File: src/rtl/alu_pipe_pkg.sv
// alu_pipe_pkg
// Shared definitions for the alu_pipe block: the opcode encoding and the
// constants that do not depend on the operand width.
//
// Contents:
//   OPCODE_W  - width of the opcode field
//   alu_op_e  - opcode enumeration used by the pipeline and the datapath
//   is_arith  - true for the opcodes that compute at full precision (ADD/SUB)
package alu_pipe_pkg;

  localparam int OPCODE_W = 3;

  typedef enum logic [OPCODE_W-1:0] {
    OP_ADD   = 3'b000,
    OP_SUB   = 3'b001,
    OP_NOT   = 3'b010,
    OP_REDOR = 3'b011,
    OP_AND   = 3'b100,
    OP_OR    = 3'b101,
    OP_XOR   = 3'b110,
    OP_ASR   = 3'b111
  } alu_op_e;

  // ADD and SUB are the only operations that can leave the WIDTH-bit signed
  // range, so they alone drive the overflow flag (and saturation, if built).
  function automatic logic is_arith(input alu_op_e op);
    return (op == OP_ADD) || (op == OP_SUB);
  endfunction

endpackage

File: src/rtl/alu_pipe_core.sv
// alu_pipe_core
// Purely combinational ALU datapath sitting between the two pipeline stages
// of alu_pipe.
//
// Parameters:
//   WIDTH  operand width (power of two, 2..32)
// Ports:
//   op    in   opcode (alu_op_e)
//   a, b  in   signed WIDTH-bit operands
//   c     out  signed WIDTH+1-bit result
//   zero  out  c == 0
//   ovf   out  ADD/SUB true result outside the WIDTH-bit signed range
//
// Build option: define ALU_PIPE_SAT_EN to clamp ADD/SUB results to the
// WIDTH-bit signed range (ovf still reports the clamp).
module alu_pipe_core
  import alu_pipe_pkg::*;
#(
  parameter int WIDTH = 4
) (
  input  alu_op_e                 op,
  input  logic signed [WIDTH-1:0] a,
  input  logic signed [WIDTH-1:0] b,
  output logic signed [WIDTH:0]   c,
  output logic                    zero,
  output logic                    ovf
);

  localparam int SHW = $clog2(WIDTH);

  logic signed [WIDTH:0]   a_ext;
  logic signed [WIDTH:0]   b_ext;
  logic signed [WIDTH:0]   arith;
  logic signed [WIDTH-1:0] narrow;
  logic                    arith_ovf;

  // ADD/SUB are done one bit wider than the operands so the true result is
  // always representable; the top two bits disagreeing means it no longer
  // fits in WIDTH signed bits.
  always_comb begin
    a_ext = {a[WIDTH-1], a};
    b_ext = {b[WIDTH-1], b};
    if (op == OP_SUB) begin
      arith = a_ext - b_ext;
    end else begin
      arith = a_ext + b_ext;
    end
    arith_ovf = arith[WIDTH] ^ arith[WIDTH-1];
  end

  // The bitwise and shift operations produce a WIDTH-bit value that is then
  // sign-extended.  The shift amount uses only the low log2(WIDTH) bits of b,
  // read as unsigned, while a is shifted arithmetically.
  always_comb begin
    narrow = '0;
    case (op)
      OP_NOT:  narrow = ~a;
      OP_AND:  narrow = a & b;
      OP_OR:   narrow = a | b;
      OP_XOR:  narrow = a ^ b;
      OP_ASR:  narrow = a >>> b[SHW-1:0];
      default: narrow = '0;
    endcase
  end

`ifdef ALU_PIPE_SAT_EN
  logic signed [WIDTH:0] sat_min;
  logic signed [WIDTH:0] sat_max;

  // Saturating build: on overflow the sign of the wide result tells which
  // rail to clamp to; both rails are already sign-extended to WIDTH+1.
  always_comb begin
    sat_min = {2'b11, {(WIDTH-1){1'b0}}};
    sat_max = {2'b00, {(WIDTH-1){1'b1}}};
    c = {narrow[WIDTH-1], narrow};
    if (op == OP_REDOR) begin
      c = {{WIDTH{1'b0}}, |b};
    end else if (is_arith(op)) begin
      if (arith_ovf) begin
        c = arith[WIDTH] ? sat_min : sat_max;
      end else begin
        c = arith;
      end
    end
  end
`else
  // Default build: ADD/SUB hand back the full WIDTH+1 result, REDOR is the
  // zero-extended OR-reduction of b, everything else is sign-extended.
  always_comb begin
    c = {narrow[WIDTH-1], narrow};
    if (op == OP_REDOR) begin
      c = {{WIDTH{1'b0}}, |b};
    end else if (is_arith(op)) begin
      c = arith;
    end
  end
`endif

  // Flags are derived from the final result so that zero reflects any
  // clamping, and overflow is only meaningful for ADD/SUB.
  always_comb begin
    zero = (c == '0);
    ovf  = is_arith(op) && arith_ovf;
  end

endmodule

File: src/rtl/alu_pipe.sv
// alu_pipe
// Two-stage pipelined signed ALU with valid/ready handshaking on both sides.
// Stage 1 registers the operands and opcode, the combinational datapath
// (alu_pipe_core) sits between the stages, and stage 2 registers the result
// and flags that drive the outputs.  Full throughput when the consumer is
// always ready; up to two operations are held under backpressure.
//
// Parameters:
//   WIDTH      operand width (power of two, 2..32), default 4
// Ports:
//   clk        in   clock, rising edge
//   rst        in   synchronous active-high reset
//   in_valid   in   operand transfer request
//   in_ready   out  operand transfer can be accepted this cycle
//   a, b       in   signed WIDTH-bit operands
//   opcode     in   3-bit operation select (alu_op_e)
//   out_valid  out  result valid
//   out_ready  in   downstream accepts the result
//   c          out  signed WIDTH+1-bit result
//   zero, ovf  out  result-is-zero and signed-overflow flags
//
// Build option: ALU_PIPE_SAT_EN enables saturation of ADD/SUB results.
module alu_pipe
  import alu_pipe_pkg::*;
#(
  parameter int WIDTH = 4
) (
  input  logic                    clk,
  input  logic                    rst,
  input  logic                    in_valid,
  output logic                    in_ready,
  input  logic signed [WIDTH-1:0] a,
  input  logic signed [WIDTH-1:0] b,
  input  logic [OPCODE_W-1:0]     opcode,
  output logic                    out_valid,
  input  logic                    out_ready,
  output logic signed [WIDTH:0]   c,
  output logic                    zero,
  output logic                    ovf
);

  logic                    s1_valid;
  logic signed [WIDTH-1:0] s1_a;
  logic signed [WIDTH-1:0] s1_b;
  alu_op_e                 s1_op;
  logic                    s2_valid;
  logic                    s1_adv;
  logic                    s2_adv;
  logic signed [WIDTH:0]   core_c;
  logic                    core_zero;
  logic                    core_ovf;

  // Ready chain: a stage may take new contents when it is empty or when the
  // stage after it is moving.  Because stage 2 draining feeds straight into
  // stage 1 advancing, a drain and a fill in the same cycle lose nothing.
  assign s2_adv    = !s2_valid || out_ready;
  assign s1_adv    = !s1_valid || s2_adv;
  assign in_ready  = s1_adv && !rst;
  assign out_valid = s2_valid;

  // Stage 1 valid bit.  Whenever stage 1 is allowed to move it simply takes
  // whatever in_valid says, which also empties it when nothing arrives.
  always_ff @(posedge clk) begin
    if (rst) begin
      s1_valid <= 1'b0;
    end else if (s1_adv) begin
      s1_valid <= in_valid;
    end
  end

  // Stage 1 operand registers.  These are only meaningful while s1_valid is
  // set, so they carry no reset and load only on an actual transfer.
  always_ff @(posedge clk) begin
    if (in_valid && in_ready) begin
      s1_a  <= a;
      s1_b  <= b;
      s1_op <= alu_op_e'(opcode);
    end
  end

  alu_pipe_core #(
    .WIDTH (WIDTH)
  ) u_core (
    .op   (s1_op),
    .a    (s1_a),
    .b    (s1_b),
    .c    (core_c),
    .zero (core_zero),
    .ovf  (core_ovf)
  );

  // Stage 2 holds the visible result.  Result registers load only when a
  // valid operation moves in, so c/zero/ovf stay frozen while the consumer
  // stalls; reset clears them along with the valid bit so nothing stale is
  // presented afterwards.
  always_ff @(posedge clk) begin
    if (rst) begin
      s2_valid <= 1'b0;
      c        <= '0;
      zero     <= 1'b0;
      ovf      <= 1'b0;
    end else if (s2_adv) begin
      s2_valid <= s1_valid;
      if (s1_valid) begin
        c    <= core_c;
        zero <= core_zero;
        ovf  <= core_ovf;
      end
    end
  end

endmodule

File: config.mk
export PLATFORM = asap7
export DESIGN_NAME = alu_pipe
export DESIGN_NICKNAME = d
export VERILOG_FILES = /design/src/rtl/alu_pipe_pkg.sv /design/src/rtl/alu_pipe_core.sv /design/src/rtl/alu_pipe.sv
export SDC_FILE = /design/constraint.sdc
export NUM_CORES = 1
export LEC_CHECK = 0
export BUFFER_PORTS_ARGS = -buffer_cell BUFx2_ASAP7_75t_R
export CAP_MARGIN = 10
export CORE_ASPECT_RATIO = 1.75
export CORE_UTILIZATION = 50
export CORNER = BC
export DETAILED_ROUTE_END_ITERATION = 8
export PLACE_DENSITY = 0.72
export SYNTH_ARGS = -nofsm -noshare
export SYNTH_HDL_FRONTEND = slang
export SYNTH_SLANG_ARGS = --single-unit
File: constraint.sdc
# times in ps, capacitances in fF
create_clock -name clk -period 397 [get_ports clk]
set_clock_uncertainty 10 [all_clocks]
set_input_delay 59.55 -clock clk [delete_from_list [all_inputs] [get_ports clk]]
set_output_delay 59.55 -clock clk [all_outputs]
set_load 1 [all_outputs]
==> results of run 1 <==
sequential cells by signal (all words and copies together), names as in the netlist:
name	count
s1_valid	1
s1_op	3
out_valid	1
c	5
s1_b	4
ovf	1
zero	1
s1_a	4
layout by cell type, fill, tap and decap left out, types with 2 or more instances in the layout:
master,count
INVx1,22
OAI21x1,4
NAND2x1,8
BUFx2,26
BUFx3,2
AO221x1,2
AO21x1,18
OR2x2,6
MAJx2,2
OA211x2,8
AOI21x1,4
OA21x2,13
OR3x1,11
AND4x1,4
OR4x1,4
DFFHQNx1,20
XNOR2x2,4
AND2x2,10
NOR2x1,18
AOI211x1,4
AND3x1,8
per-stage QoR:
stage	area, µm²	util [%]	setup WS [ps]
floorplan	23.3	-	113
global placement	25.6	56.0	94.5
detailed placement	25.6	56.0	92.5
CTS	25.9	56.7	95.3
global route	25.9	56.7	86.4
finish	25.9	56.7	93.8
how the worst max path moves through the flow:
stage,end,depth (start not counted),slack [ps]
floorplan,zero,10,113
detailed placement,zero,9,93
finish,zero,9,94
global route,zero,9,86
CTS,zero,9,95
global placement,zero,9,95
power breakdown:
part           total, mW  internal (mW)  switching (mW)
Clock             0.0416         0.0164          0.0252
Sequential         0.109         0.0880          0.0211
Combinational      0.159         0.0880          0.0708
synth_stat cells, types with 6 or more instances:
cell	n
OR2x2	6
OA21x2	13
AND3x1	8
DFFHQNx1	20
NAND2x1	8
AND2x2	10
AO21x1	18
OR3x1	11
OA211x2	8
INVx1	22
BUFx2	10
NOR2x1	18
worst max-delay path, stage by stage (launching register included):
cell and delay (ps):
DFFHQNx1 69, AND2x2 28, AO21x1 17, XNOR2x2 27
FAx1 32, XNOR2x2 31, XOR2x2 24, OA21x2 16
AND4x1 22, AO33x2 21
metal layers:
metal / track usage [%] / vias to the layer above
M5: 1.71 / 0
M7: 0 / -
M3: 16.7 / 83
M4: 1.55 / 15
M2: 12.7 / 917
M1: - / 713
M6: 0 / 0
layout make-up:
| class | instances | area, µm² | area share (%) |
|---|---|---|---|
| Timing Repair Buffer | 25 | 1.85 | 7.14 |
| Inverter | 22 | 0.962 | 3.71 |
| Clock buffer | 4 | 0.335 | 1.29 |
| Sequential cell | 20 | 5.83 | 22.5 |
| Tap cell | 66 | 1.92 | 7.42 |
| Multi-Input combinational cell | 141 | 15.0 | 57.9 |
cell families after synthesis:
kind of cell | synth area share (%)
flip-flops | 25.1
adder cells (fa/ha/maj) | 2.01
buffers and inverters | 10.4
AO/OA/AOI/OAI | 30.3
XOR/XNOR | 3.45
AND/OR/NAND/NOR | 28.8
==> impl_metrics.sql, run 1 <==
INSERT INTO impl_metrics (metric_group, metric, value, unit) VALUES
('synth', 'post_synth_num_cell_types', '36', ''),
('timing', 'final.hold.worst_slack', '24.5', 'ps'),
('routing', 'drt_first_iter_violations', '25', ''),
('timing', 'tns', '0', 'ps'),
('place', 'place.gp.congestion', '0.512', ''),
('worst_setup_path', 'worstPathArrival', '323', 'ps'),
('routing', 'drtPass1Iterations', '4', ''),
('min_path', 'worstHoldStart', 'a[1]', ''),
('clock_network', 'cts_tree', 'done', ''),
('timing', 'timing.max_slew.rel_slack', '56.7', '%'),
('routing', 'totalWireLength', '424', 'µm'),
('power', 'vdd_ir_drop_max', '4020', 'µV'),
('synth', 'synth_nets', '215', ''),
('synth', 'syn_area_per_cell', '0.117', 'µm²'),
('routing', 'route.detailed.drc', '0', ''),
('synth', 'synth_seq_cells', '20', ''),
('clock_network', 'cts.root.buffer_cell', 'BUFx2', ''),
('clock_network', 'cts_setup_buffers', '0', ''),
('clock_network', 'worst_skew_pair.late_latency', '35', 'ps'),
('power', 'power', '0.309', 'mW'),
('synth', 'syn_area', '23.3', 'µm²'),
('routing', 'drt.antenna.violating_nets', '0', ''),
('worst_setup_path', 'timing.critical_path.from', 's1_op[2]', ''),
('worst_setup_path', 'rrSetupSlack', '94', 'ps'),
('synth', 'netlist.top_cell.by_area', 'DFFHQNx1', ''),
('routing', 'maxUsedRoutingLayer', 'M5', ''),
('global_routing', 'grt.total_usage', '6.90', '%'),
('timing', 'finalMaxSlewViolations', '0', ''),
('floorplanning', 'design.die.area', '78.9', 'µm²'),
('floorplanning', 'core-area', '45.7', 'µm²'),
('clock_network', 'cts_resizes', '0', ''),
('final_layout', 'share_of_cells_above_drive_strength_1', '38.2', '%'),
('routing', 'via_count', '1728', ''),
('min_path', 'whs_endpoint', 's1_a[1]', ''),
('place', 'place.detailed.hpwl', '334', 'µm'),
('clock_network', 'cts_max_level', '1', ''),
('clock_network', 'clock_sink_count', '20', ''),
('global_routing', 'maximum_number_of_pins_on_one_net_before_global_route_repair', '23', ''),
('synth', 'synth.top_cells.by_area', 'DFFHQNx1 (25%), AO21x1 (6.8%), NOR2x1 (6.8%)', ''),
('timing', 'tightest_slew', '139', 'ps'),
('worst_setup_path', 'setup.worst_path.class', 'flop to flop', ''),
('worst_setup_path', 'cp-start-kind', 'flop', ''),
('synth', 'post-synth-top-area-fraction', '25.1', '%'),
('power', 'p_per_area', '11900', 'nW/µm²'),
('synth', 'postSynth.topFlopCell', 'DFFHQNx1', ''),
('timing', 'fmax', '3300', 'MHz'),
('worst_setup_path', 'r2r_end', 'zero', ''),
('worst_setup_path', 'kind_of_end_point_of_the_critical_path', 'flop', ''),
('floorplanning', 'num_io_pins', '24', ''),
('timing', 'report.final.hold_viol_count', '0', ''),
('synth', 'gate_count_after_technology_mapping', '199', ''),
('final_layout', 'filler_cell_count', '281', ''),
('clock_network', 'clk_pin_slew_worst_paths', '27', 'ps'),
('worst_setup_path', 'reg2regPathDepth', '9', ''),
('run', 'drv_cap', '0', ''),
('worst_setup_path', 'critical_path.reg2reg.startpoint', 's1_op[2]', ''),
('floorplanning', 'floorplan.initialDensity', '50.9', '%'),
('place', 'place.detailed.instances', '274', ''),
('min_path', 'cell_depth_of_the_worst_min_delay_path', '2', ''),
('place', 'io_port_bufs', '23', ''),
('global_routing', 'grt_first_pass_wirelength', '718', 'µm'),
('status', 'status', 'finished clean', ''),
('floorplanning', 'die_height', '11.0', 'µm'),
('synth', 'yosysWarnings', '1', ''),
('routing', 'detail_route.wirelength.m2', '138', 'µm'),
('routing', 'vias_per_cell', '6.22', ''),
('synth', 'synth_sequential_area_ratio', '25.1', '%'),
('routing', 'routedWlPerCell', '1.53', 'µm'),
('routing', 'routed-wl-m4', '32', 'µm'),
('global_routing', 'globalRouteOverflowTotal', '0', ''),
('global_routing', 'number_of_global_route_vias_before_repair', '1661', '');
(Power assumes the default switching activity.)
==> inputs of run 2 (changes only) <==
- PLACE_DENSITY: 0.72 -> 0.75
- clock period: 397 -> 271 ps (I/O delays scaled with it)
==> impl_metrics.sql, run 2 (same netlist as run 1, synthesis figures left out) <==
INSERT INTO impl_metrics (metric_group, metric, value, unit) VALUES
('floorplanning', 'fp-row-count', '33', ''),
('clock_network', 'cts_max_level', '1', ''),
('floorplanning', 'die_height', '11.0', 'µm'),
('floorplanning', 'design.die.area', '78.9', 'µm²'),
('clock_network', 'cts_resizes', '0', ''),
('worst_setup_path', 'setup.worst_path.class', 'flop to flop', ''),
('final_layout', 'biggestRegsByFlops', 'c (5), s1_a (4), s1_b (4)', ''),
('final_layout', 'largest_reg_flops', '5', ''),
('power', 'relative_contribution_of_the_clock_network_to_total_power', '12.0', '%'),
('routing', 'drt.antenna.violating_nets', '0', ''),
('timing', 'fin_crit_sh', '96.4', '%'),
('worst_setup_path', 'crit_path_max_fanout', '3', ''),
('power', 'comb_power_share', '56.9', '%'),
('worst_setup_path', 'kind_of_end_point_of_the_critical_path', 'flop', ''),
('final_layout', 'layout_commonest_cell', 'BUFx2', ''),
('power', 'power_switching_share', '37.9', '%'),
('worst_setup_path', 'worstPathArrival', '282', 'ps'),
('routing', 'via_count', '1756', ''),
('power', 'p_per_area', '17000', 'nW/µm²'),
('clock_network', 'clk_pin_slew_worst_paths', '28', 'ps'),
('timing', 'tightest_slew', '70.4', 'ps'),
('timing', 'fmax', '3830', 'MHz'),
('routing', 'totalWireLength', '419', 'µm'),
('floorplanning', 'core-area', '45.7', 'µm²'),
('global_routing', 'number_of_global_route_vias_before_repair', '1679', ''),
('timing', 'min_period', '261', 'ps'),
('timing', 'report.final.hold_viol_count', '0', ''),
('timing', 'timing.max_slew.rel_slack', '78.0', '%'),
('final_layout', 'fin_nets', '242', ''),
('global_routing', 'globalRouteOverflowTotal', '0', ''),
('power', 'power.leakage', '16.4', 'nW'),
('global_routing', 'maximum_number_of_pins_on_one_net_before_global_route_repair', '15', ''),
('clock_network', 'cts_hold_buffers', '0', ''),
('worst_setup_path', 'cp-start-kind', 'flop', ''),
('timing', 'finalMaxSlewViolations', '0', ''),
('power', 'switchingPower', '0.175', 'mW'),
('timing', 'fin_ws', '9.78', 'ps'),
('status', 'status', 'finished clean', ''),
('timing', 'finalSetupViolCount', '0', ''),
('floorplanning', 'floorplan.initialDensity', '50.9', '%'),
('routing', 'route.detailed.drc', '0', ''),
('timing', 'rsz0062_at_grt', 'false', ''),
('place', 'io_port_bufs', '23', ''),
('routing', 'drtPass1Iterations', '2', ''),
('routing', 'vias_per_cell', '6.03', ''),
('power', 'power.sequential.fraction', '31.1', '%'),
('clock_network', 'clockBufferDepth', '2', ''),
('place', 'place.gp.congestion', '0.523', ''),
('run', 'drv_cap', '0', ''),
('clock_network', 'cts.root.buffer_cell', 'BUFx2', ''),
('final_layout', 'share_of_cells_above_drive_strength_1', '42.7', '%'),
('global_routing', 'grt.total_usage', '6.82', '%'),
('final_layout', 'syn_to_final_growth', '16.7', '%'),
('clock_network', 'cts_made_buffers', '3', ''),
('floorplanning', 'chipWidth', '7.16', 'µm'),
('global_routing', 'grt_first_pass_wirelength', '703', 'µm'),
('floorplanning', 'num_io_pins', '24', ''),
('final_layout', 'post_layout_nonfiller_instances', '291', ''),
('worst_setup_path', 'rrSetupSlack', '10', 'ps'),
('final_layout', 'filler_cell_count', '270', ''),
('power', 'power', '0.463', 'mW'),
('worst_setup_path', 'timing.critical_path.required', '291', 'ps'),
('routing', 'routedWlPerCell', '1.44', 'µm'),
('power', 'cell_internal_pwr', '0.287', 'mW'),
('final_layout', 'mostFrequentLayoutCells', 'BUFx2 (26), INVx1 (21), DFFHQNx1 (19), AO21x1 (18), NOR2x1 (18)', ''),
('power', 'vdd_ir_drop_max', '5650', 'µV'),
('final_layout', 'post-route-cell-area', '27.2', 'µm²'),
('clock_network', 'clock_sink_count', '20', ''),
('place', 'place.detailed.hpwl', '350', 'µm'),
('place', 'place_area', '26.9', 'µm²'),
('final_layout', 'largest_register', 'c', ''),
('clock_network', 'cts_setup_buffers', '0', ''),
('clock_network', 'cts_tree', 'done', ''),
('clock_network', 'worst_skew_pair.late_latency', '36', 'ps'),
('place', 'place.detailed.instances', '287', ''),
('min_path', 'path_type_of_the_worst_min_delay_path', 'input port to flop', ''),
('final_layout', 'antennaDiodeCount', '0', ''),
('routing', 'drt_first_iter_violations', '33', ''),
('place', 'preCtsSetupSlack', '7.35', 'ps');
## run 2: final timing paths
path,start,cells past startpoint,to
hold reg to reg,c[1],1,c[1]
setup reg to reg,s1_op[1],9,zero
setup / recovery,s1_op[1],9,zero
hold / removal,a[0],2,s1_a[0]
## run 2: power groups by stage
stage / Combinational (mW) / Clock (mW) / Sequential (mW)
floorplan: 0.242 / 0 / 0.142
global placement: 0.261 / 0 / 0.148
detailed placement: 0.263 / 0 / 0.148
CTS: 0.264 / 0.0560 / 0.144
global route: 0.273 / 0.0589 / 0.145
finish: 0.263 / 0.0555 / 0.144
## run 2: area by class of cell
class / instances / area [µm²] / area share, %
inverter: 22 / 0.977 / 3.60
multi-input combinational: 141 / 15.1 / 55.5
timing repair buffer: 38 / 3.05 / 11.2
clock buffer: 3 / 0.219 / 0.805
clock inverter: 1 / 0.0729 / 0.268
sequential: 20 / 5.85 / 21.5
tap: 66 / 1.92 / 7.09
## run 2: worst max-delay path, stage by stage (launching register included)
cell	delay [ps]
DFFHQNx2	46
AND2x4	15
AO21x1	14
XNOR2x2	26
FAx1	29
XNOR2x2	32
XOR2x2	23
OA21x2	16
AND4x1	21
AO33x2	21
## run 2: metrics by stage
stage               utilization [%]  hold WS [ps]  TNS [ps]
floorplan                         -          29.0     -1.51
global placement               58.8          30.6         0
detailed placement             58.8          31.0         0
CTS                            59.4          4.80         0
global route                   59.4          4.18         0
finish                         59.4          5.07         0
## run 2: routing by layer
metal | vias up | global-route usage [%] | routed length (µm)
M2 | 920 | 11.7 | 134
M7 | - | 0 | 0
M3 | 84 | 16.9 | 245
M4 | 13 | 1.82 | 31
M5 | 0 | 1.86 | 8
M1 | 739 | - | -
M6 | 0 | 0 | 0
==> inputs of run 3 (changes only) <==
- CORE_ASPECT_RATIO: 1.75 -> not set
- CORE_UTILIZATION: 50 -> 35
- PLACE_DENSITY: 0.75 -> not set
==> impl_metrics.sql, run 3 (same netlist as run 1, synthesis figures left out) <==
INSERT INTO impl_metrics (metric_group, metric, value, unit) VALUES
('routing', 'totalWireLength', '427', 'µm'),
('clock_network', 'clk_pin_slew_worst_paths', '28', 'ps'),
('worst_setup_path', 'rrSetupSlack', '11', 'ps'),
('floorplanning', 'core-area', '63.4', 'µm²'),
('power', 'relative_contribution_of_the_clock_network_to_total_power', '13.0', '%'),
('floorplanning', 'die_height', '10.2', 'µm'),
('global_routing', 'grt_first_pass_wirelength', '717', 'µm'),
('final_layout', 'mostFrequentLayoutCells', 'BUFx2 (26), INVx1 (21), DFFHQNx1 (19), AO21x1 (18), NOR2x1 (18)', ''),
('clock_network', 'cts_setup_buffers', '0', ''),
('min_path', 'cell_depth_of_the_worst_min_delay_path', '2', ''),
('routing', 'dr_wl_m3', '201', 'µm'),
('clock_network', 'cts_max_level', '1', ''),
('power', 'comb_power_share', '55.9', '%'),
('worst_setup_path', 'setup.worst_path.class', 'flop to flop', ''),
('worst_setup_path', 'worst_path_largest_cell_delay', '46', 'ps'),
('global_routing', 'grt.total_usage', '5.33', '%'),
('run', 'drv_cap', '0', ''),
('power', 'power.sequential.fraction', '31.0', '%'),
('routing', 'drt.antenna.violating_nets', '0', ''),
('power', 'p_per_area', '17300', 'nW/µm²'),
('min_path', 'whs_endpoint', 's1_b[3]', ''),
('routing', 'drt_first_iter_violations', '58', ''),
('routing', 'routedWlPerCell', '1.51', 'µm'),
('timing', 'rsz0062_at_grt', 'false', ''),
('final_layout', 'layout_commonest_cell', 'BUFx2', ''),
('routing', 'vias_per_cell', '6.39', ''),
('min_path', 'path_type_of_the_worst_min_delay_path', 'input port to flop', ''),
('clock_network', 'worst_skew_pair.late_latency', '36', 'ps'),
('timing', 'report.final.hold_viol_count', '0', ''),
('global_routing', 'globalRouteOverflowTotal', '0', ''),
('floorplanning', 'fp-row-count', '29', ''),
('clock_network', 'cts_tree', 'done', ''),
('routing', 'route.detailed.drc', '0', ''),
('timing', 'tightest_slew', '68.1', 'ps'),
('timing', 'finalSetupViolCount', '0', ''),
('power', 'power', '0.466', 'mW'),
('power', 'power_switching_share', '37.1', '%'),
('routing', 'detail_route.wirelength.m2', '183', 'µm'),
('status', 'status', 'finished clean', ''),
('min_path', 'worstHoldStart', 'b[3]', ''),
('floorplanning', 'floorplan.initialDensity', '36.7', '%'),
('worst_setup_path', 'crit_top_cell', 'XNOR2x2', ''),
('power', 'cell_internal_pwr', '0.294', 'mW'),
('timing', 'timing.max_slew.rel_slack', '78.7', '%'),
('worst_setup_path', 'kind_of_end_point_of_the_critical_path', 'flop', ''),
('final_layout', 'syn_to_final_growth', '15.7', '%'),
('power', 'power.leakage', '16.3', 'nW'),
('floorplanning', 'design.die.area', '103', 'µm²'),
('worst_setup_path', 'crit_path_max_fanout', '3', ''),
('floorplanning', 'chipWidth', '10.2', 'µm'),
('worst_setup_path', 'cp-start-kind', 'flop', ''),
('place', 'place.gp.congestion', '0.502', ''),
('worst_setup_path', 'worstPathArrival', '280', 'ps'),
('clock_network', 'cts_made_buffers', '3', ''),
('floorplanning', 'num_io_pins', '24', ''),
('timing', 'fmax', '3850', 'MHz'),
('power', 'vdd_ir_drop_max', '3030', 'µV'),
('worst_setup_path', 'reg2regPathDepth', '9', ''),
('timing', 'min_period', '260', 'ps'),
('clock_network', 'clock_sink_count', '20', ''),
('worst_setup_path', 'critical_path.reg2reg.startpoint', 's1_op[1]', ''),
('global_routing', 'number_of_global_route_vias_before_repair', '1647', ''),
('routing', 'drtPass1Iterations', '4', ''),
('worst_setup_path', 'crit_slowest_cell', 'DFFHQNx2', ''),
('final_layout', 'fin_nets', '242', ''),
('final_layout', 'biggestRegsByFlops', 'c (5), s1_a (4), s1_b (4)', ''),
('clock_network', 'cts_hold_buffers', '0', ''),
('clock_network', 'clockBufferDepth', '2', ''),
('timing', 'finalMaxSlewViolations', '0', ''),
('final_layout', 'largest_reg_flops', '5', ''),
('routing', 'via_count', '1808', ''),
('final_layout', 'antennaDiodeCount', '0', ''),
('place', 'place.detailed.hpwl', '336', 'µm'),
('power', 'switchingPower', '0.173', 'mW'),
('worst_setup_path', 'r2r_end', 'zero', ''),
('final_layout', 'finish.utilization', '42.4', '%'),
('place', 'io_port_bufs', '23', ''),
('timing', 'fin_crit_sh', '95.9', '%'),
('global_routing', 'maximum_number_of_pins_on_one_net_before_global_route_repair', '23', ''),
('final_layout', 'share_of_cells_above_drive_strength_1', '42.7', '%'),
('worst_setup_path', 'timing.critical_path.required', '291', 'ps'),
('clock_network', 'cts.root.buffer_cell', 'BUFx2', ''),
('routing', 'routed-wl-m4', '34', 'µm'),
('final_layout', 'largest_register', 'c', ''),
('worst_setup_path', 'path_cells', 'AND2x4, AO21x1, XNOR2x2, FAx1, XNOR2x2, XOR2x2, OA21x2, AND4x1, AO33x2', ''),
('clock_network', 'cts_resizes', '0', '');
run 3: routing by layer:
layer	GRT usage, %	part of all wire [%]
M3	10.2	47
M6	0	0
M2	13.0	43
M5	0.714	1.6
M4	2.01	8.0
M7	0	0
run 3: area by class of cell:
class / instances / area (µm²)
clock buffer: 4 / 0.335
fill: 341 / 36.5
inverter: 22 / 0.977
multi-input combinational: 141 / 15.1
sequential: 20 / 5.85
tap: 58 / 1.69
timing repair buffer: 38 / 2.99
run 3: worst max-delay path by stage:
stage,from,cells after the start,slack (ps),to
6_report,s1_op[1],9,11,zero
5_1_grt,s1_op[2],9,6,zero
4_1_cts,s1_op[2],9,10,zero
3_5_place_dp,s1_op[2],9,7,zero
3_3_place_gp,s1_op[1],9,9,zero
2_1_floorplan,s1_op[1],9,-2,zero
run 3: power groups by stage:
| stage | sequential (mW) | combinational, mW | clock, mW |
|---|---|---|---|
| after detailed placement | 0.149 | 0.261 | 0 |
| after global routing | 0.146 | 0.272 | 0.0652 |
| after floorplan | 0.142 | 0.242 | 0 |
| final | 0.145 | 0.261 | 0.0608 |
| after global placement | 0.149 | 0.261 | 0 |
| after CTS | 0.145 | 0.262 | 0.0629 |
run 3: through the flow:
step | hold slack [ps] | TNS [ps] | instance area [µm²] | std cells | worst slack (ps)
after floorplan | 29.0 | -1.51 | 23.4 | 199 | -1.51
after detailed placement | 31.1 | 0 | 26.6 | 279 | 6.90
after global placement | 30.3 | 0 | 26.6 | 279 | 8.87
after global routing | 3.30 | 0 | 26.9 | 283 | 5.71
final | 5.04 | 0 | 26.9 | 283 | 11.2
after CTS | 4.72 | 0 | 26.9 | 283 | 10.4
run 3: worst max-delay path: cells and delay by family, from the launching register on:
family                     cells  cell delay [ps]
AOI/OAI and AO/OA              3               51
and+or+nand+nor                2               36
adders and majority gates      1               29
DFF                            1               46
xor gates and xnor gates       3               82
